<file path="config.mk">
export PLATFORM = ihp-sg13g2
export DESIGN_NAME = udp_decoder
export DESIGN_NICKNAME = d
export VERILOG_FILES = /design/src/rtl/udp_decoder.sv
export SDC_FILE = /design/constraint.sdc
export NUM_CORES = 1
export LEC_CHECK = 0
export BUFFER_PORTS_ARGS = -buffer_cell sg13g2_buf_4
export CORE_UTILIZATION = 30
export CTS_CLUSTER_DIAMETER = 150
export DETAILED_ROUTE_END_ITERATION = 10
export PLACE_DENSITY = 0.54
export SETUP_SLACK_MARGIN = 0.15
export SLEW_MARGIN = 20
export SYNTH_ARGS = -nofsm -noshare
export SYNTH_HDL_FRONTEND = slang
export SYNTH_SLANG_ARGS = --single-unit
</file>
<file path="constraint.sdc">
create_clock -name clk -period 8.8 [get_ports clk]
set_clock_uncertainty 0.2 [all_clocks]
set_input_delay 2.64 -clock clk [delete_from_list [all_inputs] [get_ports clk]]
set_output_delay 2.64 -clock clk [all_outputs]
set_load 0.005 [all_outputs]
</file>
<file path="src/rtl/udp_decoder.sv">
// UDP receive decoder: header field extraction, payload forwarding and
// one's-complement checksum verification over a 32-bit word stream.
module udp_decoder #(
   parameter int DATA_W     = 32,
   parameter int PKT_ADDR_W = 16
) (
   input  logic                  clk,
   input  logic                  reset,
   input  logic                  start,
   input  logic [DATA_W-1:0]     in_data,
   input  logic                  in_valid,
   output logic [PKT_ADDR_W-1:0] src_port,
   output logic [PKT_ADDR_W-1:0] dest_port,
   output logic [PKT_ADDR_W-1:0] len,
   output logic [PKT_ADDR_W-1:0] chksum_rx,
   output logic [DATA_W-1:0]     pay_data,
   output logic                  pay_valid,
   output logic                  fin,
   output logic                  chksum_ok,
   output logic                  no_chksum,
   output logic                  err_len
);

   typedef enum logic [2:0] {
      IDLE,
      HDR_1,
      HDR_2,
      DATA,
      FIN
   } state_t;

   state_t state_q, state_d;

   logic [15:0] src_q, src_d;
   logic [15:0] dest_q, dest_d;
   logic [15:0] len_q, len_d;
   logic [15:0] chk_q, chk_d;
   logic [15:0] acc_q, acc_d;
   logic [15:0] left_q, left_d;
   logic [31:0] pdata_q, pdata_d;
   logic        pvalid_q, pvalid_d;
   logic        ok_q, ok_d;
   logic        noc_q, noc_d;
   logic        err_q, err_d;
   logic [15:0] l_field;

   function automatic logic [15:0] oc_add(
      input logic [15:0] a,
      input logic [15:0] b
   );
      logic [16:0] s;
      s = {1'b0, a} + {1'b0, b};
      return s[15:0] + {15'd0, s[16]};
   endfunction

   function automatic logic [15:0] oc_word(
      input logic [15:0] a,
      input logic [31:0] w
   );
      return oc_add(oc_add(a, w[31:16]), w[15:0]);
   endfunction

   assign l_field = in_data[31:16];

   always_comb begin
      state_d  = state_q;
      src_d    = src_q;
      dest_d   = dest_q;
      len_d    = len_q;
      chk_d    = chk_q;
      acc_d    = acc_q;
      left_d   = left_q;
      pdata_d  = pdata_q;
      pvalid_d = 1'b0;
      ok_d     = ok_q;
      noc_d    = noc_q;
      err_d    = err_q;

      unique case (state_q)
         IDLE: begin
            if (start) begin
               state_d = HDR_1;
               acc_d   = 16'd0;
               ok_d    = 1'b0;
               noc_d   = 1'b0;
               err_d   = 1'b0;
            end
         end
         HDR_1: begin
            if (in_valid) begin
               src_d   = in_data[31:16];
               dest_d  = in_data[15:0];
               acc_d   = oc_word(acc_q, in_data);
               state_d = HDR_2;
            end
         end
         HDR_2: begin
            if (in_valid) begin
               chk_d = in_data[15:0];
               acc_d = oc_word(acc_q, in_data);
               if (l_field < 16'd8) begin
                  err_d   = 1'b1;
                  len_d   = 16'd0;
                  left_d  = 16'd0;
                  state_d = FIN;
               end else begin
                  len_d   = l_field - 16'd8;
                  left_d  = l_field - 16'd8;
                  state_d = (l_field == 16'd8) ? FIN : DATA;
               end
            end
         end
         DATA: begin
            if (in_valid) begin
               pdata_d  = in_data;
               pvalid_d = 1'b1;
               acc_d    = oc_word(acc_q, in_data);
               left_d   = (left_q < 16'd4) ? 16'd0 : left_q - 16'd4;
               if (left_q <= 16'd4) begin
                  state_d = FIN;
               end
            end
         end
         FIN: begin
            state_d = IDLE;
         end
         default: begin
            state_d = IDLE;
         end
      endcase

      // status is resolved on entry to FIN so it is valid alongside fin
      if (state_d == FIN && state_q != FIN) begin
         noc_d = (chk_d == 16'd0);
         ok_d  = (noc_d | (acc_d == 16'hFFFF)) & ~err_d;
      end
   end

   always_ff @(posedge clk) begin
      if (reset) begin
         state_q  <= IDLE;
         src_q    <= '0;
         dest_q   <= '0;
         len_q    <= '0;
         chk_q    <= '0;
         acc_q    <= '0;
         left_q   <= '0;
         pdata_q  <= '0;
         pvalid_q <= 1'b0;
         ok_q     <= 1'b0;
         noc_q    <= 1'b0;
         err_q    <= 1'b0;
      end else begin
         state_q  <= state_d;
         src_q    <= src_d;
         dest_q   <= dest_d;
         len_q    <= len_d;
         chk_q    <= chk_d;
         acc_q    <= acc_d;
         left_q   <= left_d;
         pdata_q  <= pdata_d;
         pvalid_q <= pvalid_d;
         ok_q     <= ok_d;
         noc_q    <= noc_d;
         err_q    <= err_d;
      end
   end

   assign src_port  = src_q;
   assign dest_port = dest_q;
   assign len       = len_q;
   assign chksum_rx = chk_q;
   assign pay_data  = pdata_q;
   assign pay_valid = pvalid_q;
   assign fin       = (state_q == FIN);
   assign chksum_ok = ok_q;
   assign no_chksum = noc_q;
   assign err_len   = err_q;

endmodule

</file>
==> qor.txt <==
Status - finished with violations
Failing checks - fanout limit
Placed instance count - 1494
Hold-fix buffer count after cts - 0
Seq pwr share - 0.438
Metal3 wire len - 24130 um
NetSw - 0.0004655 W
Post-synthesis sequential area ratio - 0.3754
Synthesized cell area - 17620 sq um
Tapcells inserted - 0
Layout cell share with drive strength beyond 1 - 0.1419
Total of max-cap violations - 0
Clock sinks - 135
IO buf count - 136
CP endpoint kind - register
Worst slew pin tran - 0.8708 ns
GR Overflow Total - 0
Postcts setup bufs - 0
Finished Layout Cells - 1550
Final core utilization - 0.3684
Worst path bufs/invs - 4
Peak supply drop - 2.248 mV
Max Freq - 145.3 MHz
Average wire per standard cell - 31.51 um
Slew Limit Fails - 0
H-tree depth - 5
Max_slew headroom - 0.6527
Crit path max-delay cell type - nand4_1
Final Cycle Share - 0.7819
CP Cell Sequence - buf_4, buf_1, and2_2, nand3_1, a221oi_1, buf_1, or4_1, nand4_1, nor4_2, nand4_1, a21o_1, nand3b_1, xnor2_1, o21ai_1, a22oi_1, o21ai_1, buf_1, or3_1, mux2_1, a221oi_1, o21ai_1, nor4_1, a21o_1
Root Driver - buf_8
Clk pwr share - 0.392
Combinational share of power - 0.171
YS warnings - 1
Power Internal - 0.001524 W
First-pass GRT wire length - 71190 um
Worst path max stage delay - 0.32 ns
Final setup viols - 0
Cells after Synth - 1252
Arrival time at the worst endpoint - 6.94 ns
Min-delay worst type - reg -> reg
Routed wire length on Metal4 - 1495 um
Vias/cell - 6.172
Vias - 9566
Wl on Metal2 - 23200 um
Synthesized flop and latch total - 135
Storage element area - 6613 sq um
HPWL after DPL - 39690 um
Most frequent cells in the layout - nand2_1, a21oi_1, buf_4, dfrbpq_1, tiehi
TritonCTS clock tree - done
Tmin final - 6.881 ns
Routability Congestion - 0.4582
Initial DRC Count - 559
Global router's overall resource usage - 0.08225
Layout area overhead - 20.49%
Commonest non-fill, non-tap cell in the layout - nand2_1
Number of fill cells - 3779
Setup TNS - 0 ns
Vias in the first global route - 9534
Rows - 63
Mean Syn Cell Area - 14.07 sq um
Multi-input logic area - 9286 sq um
Clock-pin slew on the worst setup and hold paths - 0.03 ns
Die area - 76910 sq um
Cell Pwr Density - 93.85 nW/um^2
DR pass1 iterations - 5
RSZ-0062 raised after global routing - no
WL final - 48840 um
Post-synth cell types - 43
Switching part of the total - 0.2337
CP required - 8.86 ns
Max-fanout violation count - 1
PostCTS Resize Cnt - 0
Initial Util - 0.3058
CTS max path bufs - 3
Hold Vio Cnt, Final - 0
Core Region - 57610 sq um
Die H - 277.3 um
Ports - 137
Nets - 1581
Worst setup SP type - input pin
Leak pwr - 2370 nW
CP Max Fanout - 8
Antenna-violating nets left - 0
Drt drc - 0
Initial antenna violation count - 0
Clock Latency Late Sink - 0.37 ns
CTS Buf Count - 49
Die Span X - 277.3 um
Crit-path leading delay family - simple AND/OR/NAND/NOR gates
Pin count of the biggest net entering global routing - 17
Critical path class - in -> reg
Antenna cells - 0
==> routing by layer <==
metal,global-route usage,share of wire
Metal2,0.1873,0.47
Metal3,0.1446,0.49
Metal4,0.0005599,0.031
Metal5,0,0.00029
==> path summary, 6_finish.rpt <==
path,slack [ns],endpoint,startpoint,cells after the start
max reg2reg,4.10,chksum_ok,acc_q[2],21
min reg2reg,0.1,len[12],len[12],2
min,0.1,len[12],len[12],2
max,1.92,chksum_ok,in_data[16],23
==> logic make-up after synthesis <==
family / count (synthesis) / share of synthesized area
AO/OA/AOI/OAI: 322 / 0.1826
XOR/XNOR: 78 / 0.06427
buffers and inverters: 151 / 0.09703
flip-flops: 135 / 0.3754
multiplexers: 5 / 0.005150
other: 1 / 0.0004120
AND/OR/NAND/NOR: 560 / 0.2751
==> registers in the layout (all words and copies together) (netlist names) <==
signal / cells
pay_data: 32
acc_q: 16
chksum_rx: 16
dest_port: 16
left_q: 16
len: 16
src_port: 16
state_q: 3
chksum_ok: 1
err_len: 1
no_chksum: 1
pay_valid: 1
==> worst register-to-register path, stage delays in order, from the launching register on <==
cell and delay (ns):
dfrbpq_1 0.31, or2_2 0.16, a221oi_1 0.07, a221oi_1 0.29
buf_1 0.23, or4_1 0.14, nand4_1 0.22, nor4_2 0.27
nand4_1 0.32, a21o_1 0.25, nand3b_1 0.19, xnor2_1 0.29
o21ai_1 0.11, a22oi_1 0.16, o21ai_1 0.30, buf_1 0.21
or3_1 0.20, mux2_1 0.15, a221oi_1 0.16, o21ai_1 0.09
nor4_1 0.12, a21o_1 0.13
==> through the flow <==
step	hold WS (ns)	cell area (sq um)	total power [W]	setup slack [ns]
3_5_place_dp	0.09255	19680	0.001210	1.606
6_report	0.09863	21220	0.001992	1.919
5_1_grt	0.1165	21220	0.002066	1.486
3_3_place_gp	0.09021	19680	0.001210	1.714
4_1_cts	0.1002	21220	0.001994	1.993
2_1_floorplan	0.08099	18590	0.001149	2.692
==> synth_stat cells (all sizes together) <==
cell    count  area (sq um)
nor3       43         411.9
and4        5         74.39
nand3      20         181.4
xor2       24         348.4
a21oi     158          1455
and3        8         101.6
nand4      13         141.5
nor2      109         809.2
inv        35         190.5
or2        17         163.3
dfrbpq    135          6613
nor2b       8         76.20
o21ai      87         789.3
mux2        5         90.72
xnor2      54         783.8
a221oi     26         377.4
and2       28         255.8
nand2     233          1691
nand2b     19         188.7
or3        16         212.3
buf       116          1519
tiehi       1         7.258
a21o       21         268.5
a22oi      30         325.5
nor4       25         326.6
or4         4         59.88
nand3b     12         152.4
==> area by class of cell <==
class,instances,area share
multi-input cells,965,0.4375
tie cells,135,0.04616
inverters,35,0.008976
clock buffers,49,0.07087
clock inverters,7,0.001795
repair buffers,224,0.1231
flip-flops and latches,135,0.3116
==> power by group through the flow <==
stage / Combinational [W] / Clock, W / Sequential [W]
global placement: 0.000332 / 0 / 0.000878
CTS: 0.000335 / 0.000787 / 0.000871
global route: 0.000372 / 0.000820 / 0.000873
detailed placement: 0.000332 / 0 / 0.000878
floorplan: 0.000279 / 0 / 0.000870
finish: 0.000340 / 0.000780 / 0.000872
No activity file was read; power rests on OpenSTA's default activity.
